$ cat src/rtl/door_pkg.sv
// Shared types, default timing constants and counter reload helper for the
// door motion sequencer.
package door_pkg;

  typedef enum logic [2:0] {
    S_CLOSED     = 3'd0,
    S_DEAD_OPEN  = 3'd1,
    S_OPENING    = 3'd2,
    S_OPEN_HOLD  = 3'd3,
    S_DEAD_CLOSE = 3'd4,
    S_CLOSING    = 3'd5,
    S_FAULT      = 3'd6
  } state_t;

  localparam int unsigned DEF_HOLD_CYCLES = 1000;
  localparam int unsigned DEF_DEAD_CYCLES = 4;
  localparam int unsigned DEF_TRAVEL_MAX  = 5000;
  localparam int unsigned DEF_DB_CYCLES   = 3;
  localparam int unsigned DEF_CNT_W       = 16;

  // Value the shared counter takes on entry to a state (or on a hold refresh).
  function automatic int unsigned cnt_reload(state_t s, int unsigned hold,
                                             int unsigned dead, int unsigned travel);
    case (s)
      S_DEAD_OPEN, S_DEAD_CLOSE: return dead;
      S_OPENING, S_CLOSING:      return travel;
      S_OPEN_HOLD:               return hold;
      default:                   return 32'd0;
    endcase
  endfunction

endpackage

$ cat src/rtl/door_debounce.sv
// Limit-switch conditioner: 2-FF synchronizer followed by a stability counter.
// The accepted level changes only after DB_CYCLES equal consecutive samples.
module door_debounce
  import door_pkg::*;
#(
  parameter int unsigned DB_CYCLES = DEF_DB_CYCLES
) (
  input  logic clk,
  input  logic rst_n,
  input  logic i_en,
  input  logic i_pin,
  output logic o_level
);

  localparam int unsigned CW = (DB_CYCLES > 1) ? $clog2(DB_CYCLES) : 1;

  logic [1:0]    r_sync;
  logic [CW-1:0] r_cnt;
  logic          r_level;

  // Synchronize the pin and accept a new level once it has been stable long enough.
  always_ff @(posedge clk or negedge rst_n) begin
    if (!rst_n) begin
      r_sync  <= '0;
      r_cnt   <= '0;
      r_level <= 1'b0;
    end else if (i_en) begin
      r_sync <= {r_sync[0], i_pin};
      if (r_sync[1] == r_level) begin
        r_cnt <= '0;
      end else if (r_cnt == CW'(DB_CYCLES - 1)) begin
        r_level <= r_sync[1];
        r_cnt   <= '0;
      end else begin
        r_cnt <= r_cnt + 1'b1;
      end
    end
  end

  assign o_level = r_level;

endmodule

$ cat src/rtl/door_motion_sched.sv
// Door motion sequencer: turns open/close requests into dead-time protected
// motor commands with auto-close, obstruction reversal and travel timeout.
module door_motion_sched
  import door_pkg::*;
#(
  parameter int unsigned HOLD_CYCLES = DEF_HOLD_CYCLES,
  parameter int unsigned DEAD_CYCLES = DEF_DEAD_CYCLES,
  parameter int unsigned TRAVEL_MAX  = DEF_TRAVEL_MAX,
  parameter int unsigned DB_CYCLES   = DEF_DB_CYCLES,
  parameter int unsigned CNT_W       = DEF_CNT_W
) (
  input  logic       clk,
  input  logic       rst_n,
  input  logic       ena,
  input  logic       req_sensor,
  input  logic       req_open_btn,
  input  logic       req_close_btn,
  input  logic       lim_open,
  input  logic       lim_closed,
  input  logic       obstruct,
  output logic       motor_open,
  output logic       motor_close,
  output logic [2:0] state_o,
  output logic       fault
);

  state_t           r_state, w_state_nxt;
  logic [CNT_W-1:0] r_cnt, w_cnt_nxt;
  logic             w_lim_open, w_lim_closed;
  logic             w_open_req, w_expired, w_reload;

  door_debounce #(.DB_CYCLES(DB_CYCLES)) u_db_open (
    .clk    (clk),
    .rst_n  (rst_n),
    .i_en   (ena),
    .i_pin  (lim_open),
    .o_level(w_lim_open)
  );

  door_debounce #(.DB_CYCLES(DB_CYCLES)) u_db_closed (
    .clk    (clk),
    .rst_n  (rst_n),
    .i_en   (ena),
    .i_pin  (lim_closed),
    .o_level(w_lim_closed)
  );

  assign w_open_req = req_sensor | req_open_btn;
  // Expiry is taken on the last counted cycle (count==1), so each timed phase
  // lasts exactly its loaded number of cycles.
  assign w_expired  = (r_cnt <= CNT_W'(1));

  // State and shared counter registers; everything holds while ena is low.
  always_ff @(posedge clk or negedge rst_n) begin
    if (!rst_n) begin
      r_state <= S_CLOSED;
      r_cnt   <= '0;
    end else if (ena) begin
      r_state <= w_state_nxt;
      r_cnt   <= w_cnt_nxt;
    end
  end

  // Next-state and counter update, limit conflict has top priority.
  always_comb begin
    w_state_nxt = r_state;
    w_reload    = 1'b0;
    w_cnt_nxt   = r_cnt;
    if (w_lim_open && w_lim_closed) begin
      w_state_nxt = S_FAULT;
    end else begin
      case (r_state)
        S_CLOSED:     if (w_open_req) w_state_nxt = S_DEAD_OPEN;
        S_DEAD_OPEN:  if (w_expired) w_state_nxt = S_OPENING;
        S_DEAD_CLOSE: begin
          if (obstruct || w_open_req) w_state_nxt = S_DEAD_OPEN;
          else if (w_expired)         w_state_nxt = S_CLOSING;
        end
        S_OPENING: begin
          if (w_lim_open)     w_state_nxt = S_OPEN_HOLD;
          else if (w_expired) w_state_nxt = S_FAULT;
        end
        S_OPEN_HOLD: begin
          if (obstruct || w_open_req)       w_reload    = 1'b1;
          else if (req_close_btn || w_expired) w_state_nxt = S_DEAD_CLOSE;
        end
        S_CLOSING: begin
          if (obstruct || w_open_req) w_state_nxt = S_DEAD_OPEN;
          else if (w_lim_closed)      w_state_nxt = S_CLOSED;
          else if (w_expired)         w_state_nxt = S_FAULT;
        end
        default:      w_state_nxt = S_FAULT;
      endcase
    end
    if ((w_state_nxt != r_state) || w_reload)
      w_cnt_nxt = CNT_W'(cnt_reload(w_state_nxt, HOLD_CYCLES, DEAD_CYCLES, TRAVEL_MAX));
    else if (r_cnt != '0)
      w_cnt_nxt = r_cnt - 1'b1;
    else
      w_cnt_nxt = '0;
  end

  // Outputs decoded from registered state only; ena gates the motor drive.
  always_comb begin
    motor_open  = ena && (r_state == S_OPENING);
    motor_close = ena && (r_state == S_CLOSING);
    state_o     = r_state;
    fault       = (r_state == S_FAULT);
  end

endmodule
$ cat config.mk
export PLATFORM = asap7
export DESIGN_NAME = door_motion_sched
export DESIGN_NICKNAME = d
export VERILOG_FILES = /design/src/rtl/door_pkg.sv /design/src/rtl/door_debounce.sv /design/src/rtl/door_motion_sched.sv
export SDC_FILE = /design/constraint.sdc
export NUM_CORES = 1
export LEC_CHECK = 0
export ABC_AREA = 1
export BUFFER_PORTS_ARGS = -buffer_cell BUFx2_ASAP7_75t_R
export CAP_MARGIN = 25
export CORE_UTILIZATION = 34
export CORNER = TC
export DETAILED_ROUTE_END_ITERATION = 7
export PLACE_DENSITY = 0.52
export SLEW_MARGIN = 20
export SYNTH_ARGS = -nofsm -noshare
export SYNTH_HDL_FRONTEND = slang
export SYNTH_SLANG_ARGS = --single-unit
export TNS_END_PERCENT = 50
$ cat constraint.sdc
# times in ps, capacitances in fF
create_clock -name clk -period 380 [get_ports clk]
set_input_delay 76 -clock clk [delete_from_list [all_inputs] [get_ports clk]]
set_output_delay 76 -clock clk [all_outputs]
set_load 5 [all_outputs]
$ cat asap7_excerpts/config.mk
# Excerpt of asap7/config.mk
# The design's config.mk overrides what is set with ?=.
export DONT_USE_CELLS          = *x1p*_ASAP7* *xp*_ASAP7*
export DONT_USE_CELLS          += SDF* ICG*
export IO_PLACER_H             ?= M4
export IO_PLACER_V             ?= M5
export PLACE_DENSITY ?= 0.60
export MIN_ROUTING_LAYER       ?= M2
export MIN_CLK_ROUTING_LAYER   ?= M4
export MAX_ROUTING_LAYER       ?= M7
$ cat asap7_excerpts/tech.lef
# Excerpt of asap7/lef/asap7_tech_1x_201209.lef
LAYER M2
  TYPE ROUTING ;
  DIRECTION HORIZONTAL ;
  WIDTH 0.018 ;
  PITCH 0.045 0.036 ;
END M2
LAYER M3
  TYPE ROUTING ;
  DIRECTION VERTICAL ;
  PITCH 0.036 ;
  WIDTH 0.018 ;
END M3
LAYER M4
  TYPE ROUTING ;
  DIRECTION HORIZONTAL ;
  PITCH 0.048 ;
  WIDTH 0.024 ;
END M4
LAYER M5
  TYPE ROUTING ;
  DIRECTION VERTICAL ;
  PITCH 0.048 ;
  WIDTH 0.024 ;
END M5
LAYER M6
  TYPE ROUTING ;
  DIRECTION HORIZONTAL ;
  PITCH 0.064 ;
  WIDTH 0.032 ;
END M6
LAYER M7
  TYPE ROUTING ;
  DIRECTION VERTICAL ;
  PITCH 0.064 ;
  WIDTH 0.032 ;
  TYPE ROUTING ;
  DIRECTION VERTICAL ;
END M7
# Excerpt of asap7/lef/asap7sc7p5t_28_R_1x_220121a.lef
SITE asap7sc7p5t
  CLASS CORE ;
  SIZE 0.054 BY 0.270 ;
END asap7sc7p5t
$ cat asap7_excerpts/setRC.tcl
# Excerpt of asap7/setRC.tcl
# kohm/um and fF/um, for estimates until the routed wires are extracted.
set_layer_rc -layer M2 -resistance 4.62311E-02 -capacitance 1.84542E-01
set_layer_rc -layer M3 -resistance 3.63251E-02 -capacitance 1.53955E-01
set_layer_rc -layer M4 -resistance 2.03083E-02 -capacitance 1.89434E-01
set_layer_rc -layer M5 -resistance 1.93005E-02 -capacitance 1.71593E-01
set_layer_rc -layer M6 -resistance 1.18619E-02 -capacitance 1.76146E-01
set_layer_rc -layer M7 -resistance 1.25311E-02 -capacitance 1.47030E-01
set_wire_rc -signal -resistance 3.23151E-02 -capacitance 1.73323E-01
set_wire_rc -clock -resistance 5.13971E-02 -capacitance 1.44549E-01
$ cat asap7_excerpts/cells.lib
/* Excerpt of the cell library that the flow read, with its values unchanged. It holds, for a
   selection of cell families, the type with the most total area after synthesis. Some cells of the
   worst setup path after synthesis are included. Some of that path's arcs have their delay table,
   with only the index points near the path's slews and loads. Units and nominal conditions, the
   same in each file, are given once. Everything else is left out. */
/* asap7/lib/NLDM/asap7sc7p5t_AO_RVT_TT_nldm_211120.lib.gz */
library (asap7sc7p5t_AO_RVT_TT_nldm_211120) {
  delay_model : table_lookup;
  capacitive_load_unit (1,ff);
  leakage_power_unit : "1pW";
  time_unit : "1ps";
  voltage_unit : "1V";
  nom_temperature : 25;
  nom_voltage : 0.7;
  operating_conditions (PVT_0P7V_25C) {
    process : 1;
    temperature : 25;
    voltage : 0.7;
  }
  lu_table_template (delay_template_7x7_x1) {
    variable_1 : input_net_transition;
    variable_2 : total_output_net_capacitance;
  }
  cell (AOI21x1_ASAP7_75t_R) {
    area : 0.11664;
    leakage_power () {
      value : 126.959;
    }
    pin (Y) {
      direction : output;
      function : "(!A1 * !B) + (!A2 * !B)";
      timing () {
        related_pin : "A2";
        timing_sense : negative_unate;
        timing_type : combinational;
        cell_rise (delay_template_7x7_x1) {
          index_1 ("20, 40, 80");
          index_2 ("0.36, 0.72");
          values ( \
            "12.4691, 14.1163", \
            "15.6743, 17.6764", \
            "20.0445, 22.7222" \
          );
        }
      }
    }
    pin (A1) {
      direction : input;
      capacitance : 1.11252;
      rise_capacitance : 1.09883;
      fall_capacitance : 1.11252;
    }
    pin (A2) {
      direction : input;
      capacitance : 0.963289;
      rise_capacitance : 0.963289;
      fall_capacitance : 0.962465;
    }
    pin (B) {
      direction : input;
      capacitance : 1.13437;
      rise_capacitance : 1.13437;
      fall_capacitance : 1.1324;
    }
  }
}
/* asap7/lib/NLDM/asap7sc7p5t_INVBUF_RVT_TT_nldm_220122.lib.gz */
library (asap7sc7p5t_INVBUF_RVT_TT_nldm_211120) {
  lu_table_template (delay_template_7x7_x1) {
    variable_1 : input_net_transition;
    variable_2 : total_output_net_capacitance;
  }
  cell (INVx3_ASAP7_75t_R) {
    area : 0.0729;
    pin (Y) {
      direction : output;
      function : "!A";
      timing () {
        related_pin : "A";
        timing_sense : negative_unate;
        timing_type : combinational;
        cell_rise (delay_template_7x7_x1) {
          index_1 ("40, 80, 160");
          index_2 ("5.76, 11.52, 23.04");
          values ( \
            "23.2044, 32.3012, 47.6313", \
            "31.5099, 44.1466, 62.6598", \
            "43.0006, 60.4669, 86.3194" \
          );
        }
      }
    }
    pin (A) {
      direction : input;
      capacitance : 1.76686;
      rise_capacitance : 1.76574;
      fall_capacitance : 1.76686;
    }
  }
}
/* asap7/lib/NLDM/asap7sc7p5t_OA_RVT_TT_nldm_211120.lib.gz */
library (asap7sc7p5t_OA_RVT_TT_nldm_211120) {
  cell (OAI21x1_ASAP7_75t_R) {
    area : 0.11664;
    leakage_power () {
      value : 140.085;
    }
    pin (Y) {
      direction : output;
      function : "(!A1 * !A2) + (!B)";
    }
    pin (A1) {
      direction : input;
      capacitance : 1.1124;
      rise_capacitance : 1.1124;
      fall_capacitance : 1.09705;
    }
    pin (A2) {
      direction : input;
      capacitance : 0.952497;
      rise_capacitance : 0.952497;
      fall_capacitance : 0.952422;
    }
    pin (B) {
      direction : input;
      capacitance : 1.25069;
      rise_capacitance : 1.24855;
      fall_capacitance : 1.25069;
    }
  }
}
/* asap7/lib/NLDM/asap7sc7p5t_SEQ_RVT_TT_nldm_220123.lib */
library (asap7sc7p5t_SEQ_RVT_TT_nldm_220123) {
  lu_table_template (delay_template_7x7) {
    variable_1 : input_net_transition;
    variable_2 : total_output_net_capacitance;
  }
  cell (DFFASRHQNx1_ASAP7_75t_R) {
    area : 0.37908;
    leakage_power () {
      value : 288.555;
    }
    pin (QN) {
      direction : output;
      function : "IQN";
      timing () {
        related_pin : "CLK";
        timing_sense : non_unate;
        timing_type : rising_edge;
        cell_fall (delay_template_7x7) {
          index_1 ("5, 10");
          index_2 ("2.88, 5.76");
          values ( \
            "67.2161, 80.6453", \
            "68.9454, 82.3745" \
          );
        }
      }
    }
    pin (CLK) {
      direction : input;
      capacitance : 0.462899;
      rise_capacitance : 0.462899;
      fall_capacitance : 0.461096;
    }
    pin (D) {
      direction : input;
      capacitance : 0.561679;
      rise_capacitance : 0.561679;
      fall_capacitance : 0.558755;
    }
    pin (RESETN) {
      direction : input;
      capacitance : 0.73979;
      rise_capacitance : 0.73979;
      fall_capacitance : 0.737324;
    }
    pin (SETN) {
      direction : input;
      capacitance : 1.07945;
      rise_capacitance : 1.07724;
      fall_capacitance : 1.07945;
    }
    ff (IQN,IQNN) {
      clear : "!SETN";
      clocked_on : "CLK";
      next_state : "!D";
      preset : "!RESETN";
    }
  }
}
/* asap7/lib/NLDM/asap7sc7p5t_SIMPLE_RVT_TT_nldm_211120.lib.gz */
library (asap7sc7p5t_SIMPLE_RVT_TT_nldm_211120) {
  lu_table_template (delay_template_7x7_x1) {
    variable_1 : input_net_transition;
    variable_2 : total_output_net_capacitance;
  }
  cell (AND2x2_ASAP7_75t_R) {
    area : 0.08748;
    pin (Y) {
      direction : output;
      function : "(A * B)";
      timing () {
        related_pin : "B";
        timing_sense : positive_unate;
        timing_type : combinational;
        cell_rise (delay_template_7x7_x1) {
          index_1 ("20, 40");
          index_2 ("1.44, 2.88");
          values ( \
            "24.0901, 27.6689", \
            "29.1856, 32.8519" \
          );
        }
      }
    }
    pin (A) {
      direction : input;
      capacitance : 0.483326;
      rise_capacitance : 0.483326;
      fall_capacitance : 0.470103;
    }
    pin (B) {
      direction : input;
      capacitance : 0.526322;
      rise_capacitance : 0.526025;
      fall_capacitance : 0.526322;
    }
  }
  cell (NAND2x1_ASAP7_75t_R) {
    area : 0.08748;
    leakage_power () {
      value : 91.2355;
    }
    pin (Y) {
      direction : output;
      function : "(!A) + (!B)";
      timing () {
        related_pin : "A";
        timing_sense : negative_unate;
        timing_type : combinational;
        cell_rise (delay_template_7x7_x1) {
          index_1 ("10, 20");
          index_2 ("0.72, 1.44");
          values ( \
            "12.0925, 15.154", \
            "15.7507, 18.7545" \
          );
        }
      }
    }
    pin (A) {
      direction : input;
      capacitance : 0.990183;
      rise_capacitance : 0.990183;
      fall_capacitance : 0.953971;
    }
    pin (B) {
      direction : input;
      capacitance : 0.990331;
      rise_capacitance : 0.988843;
      fall_capacitance : 0.990331;
    }
  }
  cell (NOR2x1_ASAP7_75t_R) {
    area : 0.08748;
    leakage_power () {
      value : 82.0628;
    }
    pin (Y) {
      direction : output;
      function : "(!A * !B)";
    }
    pin (A) {
      direction : input;
      capacitance : 1.00136;
      rise_capacitance : 0.963743;
      fall_capacitance : 1.00136;
    }
    pin (B) {
      direction : input;
      capacitance : 1.01718;
      rise_capacitance : 1.01718;
      fall_capacitance : 1.01471;
    }
  }
  cell (NOR3x1_ASAP7_75t_R) {
    area : 0.16038;
    pin (Y) {
      direction : output;
      function : "(!A * !B * !C)";
      timing () {
        related_pin : "B";
        timing_sense : negative_unate;
        timing_type : combinational;
        cell_fall (delay_template_7x7_x1) {
          index_1 ("10, 20, 40");
          index_2 ("0.72, 1.44, 2.88");
          values ( \
            "12.1447, 14.6416, 19.5452", \
            "15.4353, 18.0565, 22.9259", \
            "20.5131, 23.8804, 29.8955" \
          );
        }
      }
    }
    pin (A) {
      direction : input;
      capacitance : 1.31584;
      rise_capacitance : 1.31584;
      fall_capacitance : 1.31276;
    }
    pin (B) {
      direction : input;
      capacitance : 1.27821;
      rise_capacitance : 1.22697;
      fall_capacitance : 1.27821;
    }
    pin (C) {
      direction : input;
      capacitance : 1.2352;
      rise_capacitance : 1.17855;
      fall_capacitance : 1.2352;
    }
  }
}
# == Use of the excerpt's cells after synthesis ==
# synth_cell_usage
cell_type,count,area_um2
DFFASRHQNx1,29,10.993
NAND2x1,38,3.324
NOR2x1,34,2.974
AOI21x1,23,2.683
OAI21x1,21,2.449
AND2x2,12,1.050
NOR3x1,1,0.160
INVx3,1,0.073
types not in the excerpt (22),105,9.710
all cells,264,33.417

# == Cell delays on the worst setup path before layout ==
# No wires, ideal clock.
# synth_path_start
kind,reg2reg
launch_clk_at_ps,0.0
# synth_arcs
cell_type,arc,edge_in_out,input_transition_ps,output_load_fF,cell_delay_ps
DFFASRHQNx1,CLK->QN,rise->fall,0.0,5.64,78.4
INVx3,A->Y,fall->rise,55.7,10.20,34.6
AND3x1,A->Y,rise->rise,42.0,2.13,38.3
NAND2x1,B->Y,rise->fall,25.3,0.95,12.0
NAND2x1,A->Y,fall->rise,15.0,0.96,15.0
AOI21x1,A2->Y,rise->fall,16.6,1.85,13.8
NAND2x2,A->Y,fall->rise,19.3,4.82,22.4
AND2x2,B->Y,rise->rise,29.2,1.85,27.5
NOR3x1,B->Y,rise->fall,14.0,1.85,17.4
NAND2x2,A->Y,fall->rise,25.4,7.07,29.2
AOI21x1,A2->Y,rise->fall,39.9,3.85,24.8
AOI21x1,A2->Y,fall->rise,32.7,0.56,15.5
# synth_path_end
arrival_ps,328.7
t_required_ps,354.8
slack_ps,26.1

==> flow_metrics.env <==
export IMPL_clk_pin_slew_ps=32
export IMPL_io_pins=15
export IMPL_synth_xor_area_share_pct=3.839
export IMPL_dp_final_hpwl_um=443.4
export IMPL_fin_nets=334
export IMPL_drt_initial_drc_count=27
export IMPL_ant_nets=0
export IMPL_drive_above_1_share_pct=26.07
export IMPL_diodes=0
export IMPL_ys_types=30
export IMPL_hold_viol_final=0
export IMPL_vias=2277
export IMPL_dp_slack_ps=14.20
export IMPL_instances_no_fill=398
export IMPL_wl_um=590
export IMPL_seqPwrFrac_pct=23.6
export IMPL_fillCellCount=512
export IMPL_clock_skew_ps=5.477
export IMPL_hp_class="input port to flip-flop"
export IMPL_status="completed"
export IMPL_power_share_clock_pct=10.1
export IMPL_drt_m2_wl_um=265
export IMPL_min_path_cells=2
export IMPL_dieArea_sq_um=141.9
export IMPL_path_max_fanout=7
export IMPL_ys_ff_latch=29
export IMPL_dr_pass1_iters=3
export IMPL_synth_area_top_cells="DFFASRHQNx1 (33%), NAND2x1 (9.9%), NOR2x1 (8.9%), AOI21x1 (8.0%), OAI21x1 (7.3%)"
export IMPL_slew_headroom_pct=57.92
export IMPL_wl_per_cell_um=1.482
export IMPL_netlist_area_sq_um=33.42
export IMPL_worstMarginPinSlew_ps=134.7
export IMPL_p_comb_share_pct=66.3
export IMPL_async_reset_ff_share_pct=100.0
export IMPL_irDropWorstVdd_mv=5.468
export IMPL_h_tree_depth=2
export IMPL_coreArea_sq_um=96.05
export IMPL_clock_path_buffers=2
export IMPL_grt_usage_pct=5.523
export IMPL_synth_simple_area_share_pct=33.07
export IMPL_start_util_pct=34.79
export IMPL_period_needed_ps=357.6
export IMPL_required_ps=412
export IMPL_total_power_uw=738.3
export IMPL_setup_viol=0
export IMPL_via_per_inst=5.721
export IMPL_worstSetupPathType="flip-flop to flip-flop"
export IMPL_gp_congestion=0.5525
export IMPL_power_density_nw_per_um2=18650
export IMPL_tns_ps=0
export IMPL_worstPathArrival_ps=390
export IMPL_clock_sinks=29
export IMPL_cts_root_buf="BUFx2"
export IMPL_cap_violations=0
export IMPL_wl_m3_um=282
export IMPL_drc_errors=0
export IMPL_top_layer="M5"
export IMPL_syn_inst=264
export IMPL_leakagePower_nw=27.20
export IMPL_overflow=0
export IMPL_cp_end_kind="flip-flop"
export IMPL_p_int_uw=380.9
export IMPL_dpl_cell_count=384
export IMPL_synth_top_area_cell="DFFASRHQNx1"
export IMPL_post_route_period_util_pct=94.12
export IMPL_synth_top_area_share_pct=32.90
export IMPL_grt_pass1_wl_um=978
export IMPL_area_delta_synth_final_pct=18.46
export IMPL_synth_fa_ha_area_share_pct=0
export IMPL_ctsHoldBuffers=0
export IMPL_rows=36
export IMPL_slew_viol_final=0
export IMPL_synth_comb_area_leader="simple AND/OR/NAND/NOR gates"
export IMPL_cts_buffers_inserted=5
export IMPL_fp_dieW_um=11.91
export IMPL_ys_seq_area_share_pct=32.90
export IMPL_cts_tree="built"
export IMPL_switchingPower_uw=357.4
export IMPL_avgSynthCellArea_sq_um=0.1266
export IMPL_switching_share_pct=48.41
export IMPL_crit_path_start_kind="flip-flop"
export IMPL_rsz0062_at_grt="false"
export IMPL_wl_m4_um=24
export IMPL_clk_latency_ps=52
export IMPL_r2r_cells=12
export IMPL_synth_compound_area_share_pct=22.56
export IMPL_clock_fmax_mhz=2796
export IMPL_ys_warn_count=1
export IMPL_setup_slack_ps=22.35
export IMPL_grt_pass1_vias=2125
export IMPL_synth_ff_type="DFFASRHQNx1"
export IMPL_grt_max_degree=30
export IMPL_port_buffers=14
export IMPL_die_y_um=11.91
## flip-flops by register name, summed over array words and instances (netlist names)
signal               flops
r_cnt                   16
state_o                  3
u_db_closed.o_level      1
u_db_closed.r_cnt        2
u_db_closed.r_sync       2
u_db_open.o_level        1
u_db_open.r_cnt          2
u_db_open.r_sync         2
## synthesized netlist by cell type (3+ instances only)
library cell,count
AO21x1,13
INVx1,29
AND2x2,12
BUFx2,6
AOI21x1,23
OA21x2,7
OR2x2,3
NAND2x1,38
NAND3x1,4
XOR2x2,6
NAND2x2,5
OR3x1,3
NOR2x1,34
OAI21x1,21
DFFASRHQNx1,29
AND3x1,12
## critical path: stages, from the launching register on
cell,delay (ps)
DFFASRHQNx1,90
INVx3,15
BUFx3,27
AND3x1,37
INVx1,15
AOI21x1,20
OAI21x1,19
BUFx3,27
INVx1,15
NAND2x1,17
OAI21x1,12
AOI21x1,25
AOI21x1,18
## placed cells by master (no fill, tap or decap), types with 2 or more instances in the layout
cell	count
NAND2x1	38
NOR2x1	34
INVx1	29
DFFASRHQNx1	29
TIEHIx1	29
AOI21x1	23
OAI21x1	21
BUFx3	20
BUFx2	19
AO21x1	13
AND3x1	12
AND2x2	12
OA21x2	7
XOR2x2	6
NAND2x2	5
NAND3x1	4
OR3x1	3
OR2x2	3
NOR2x2	2
OR4x1	2
OAI22x1	2
XNOR2x2	2
BUFx8	2
## worst paths after layout
check	slack, ps	end	start
worst min-delay path	38	u_db_closed.r_sync[0]	lim_closed
worst min register to register	61	r_cnt[13]	r_cnt[13]
worst max register to register	22	r_cnt[9]	state_o[1]
min in group asynchronous	40	u_db_open.r_cnt[0]	rst_n
worst max-delay path	22	r_cnt[9]	state_o[1]
max in group asynchronous	305	r_cnt[6]	rst_n
## kinds of logic (layout without fill, tap and decap cells)
kind of cell    Yosys count  count (layout)
flops                    29              29
buf+inv                  41              75
simple gates            117             117
compound gates           68              68
xor+xnor                  8               8
other cells               1              29
## area by class of cell
type	count	area (sq um)	share of cell area, %
repair buffers	35	2.916	7.366
well taps	72	2.100	5.304
flip-flops and latches	29	10.99	27.77
tie cells	29	1.268	3.204
clock buffers	8	0.9185	2.320
multi-input cells	193	19.87	50.20
inverters	32	1.516	3.831
## metal layers
metal	up-vias	global-route usage (%)
M6	0	0
M5	0	1.977
M7	-	0
M1	940	-
M3	60	10.34
M4	17	1.504
M2	1260	13.26
## metrics by stage
step / hold slack, ps / utilization, % / area (sq um)
6_report: 38.48 / 41.21 / 39.58
5_1_grt: 34.17 / 41.21 / 39.58
4_1_cts: 36.54 / 40.60 / 39.00
3_5_place_dp: 62.75 / 39.65 / 38.08
3_3_place_gp: 62.81 / 39.65 / 38.08
2_1_floorplan: 54.84 / - / 34.64
## power by group through the flow
stage	sequential, mW	combinational [mW]	clock [mW]
2_1_floorplan	0.173	0.415	0
3_3_place_gp	0.180	0.460	0
3_5_place_dp	0.180	0.459	0
4_1_cts	0.177	0.461	0.0762
5_1_grt	0.179	0.513	0.0786
6_report	0.174	0.489	0.0745
## timing repair
| action | CTS | global route |
|---|---|---|
| resized for setup | 0 | 0 |
| setup endpoints to repair | 0 | 3 |
| setup buffers | 0 | 6 |
Power figures use the tool's default switching activity.
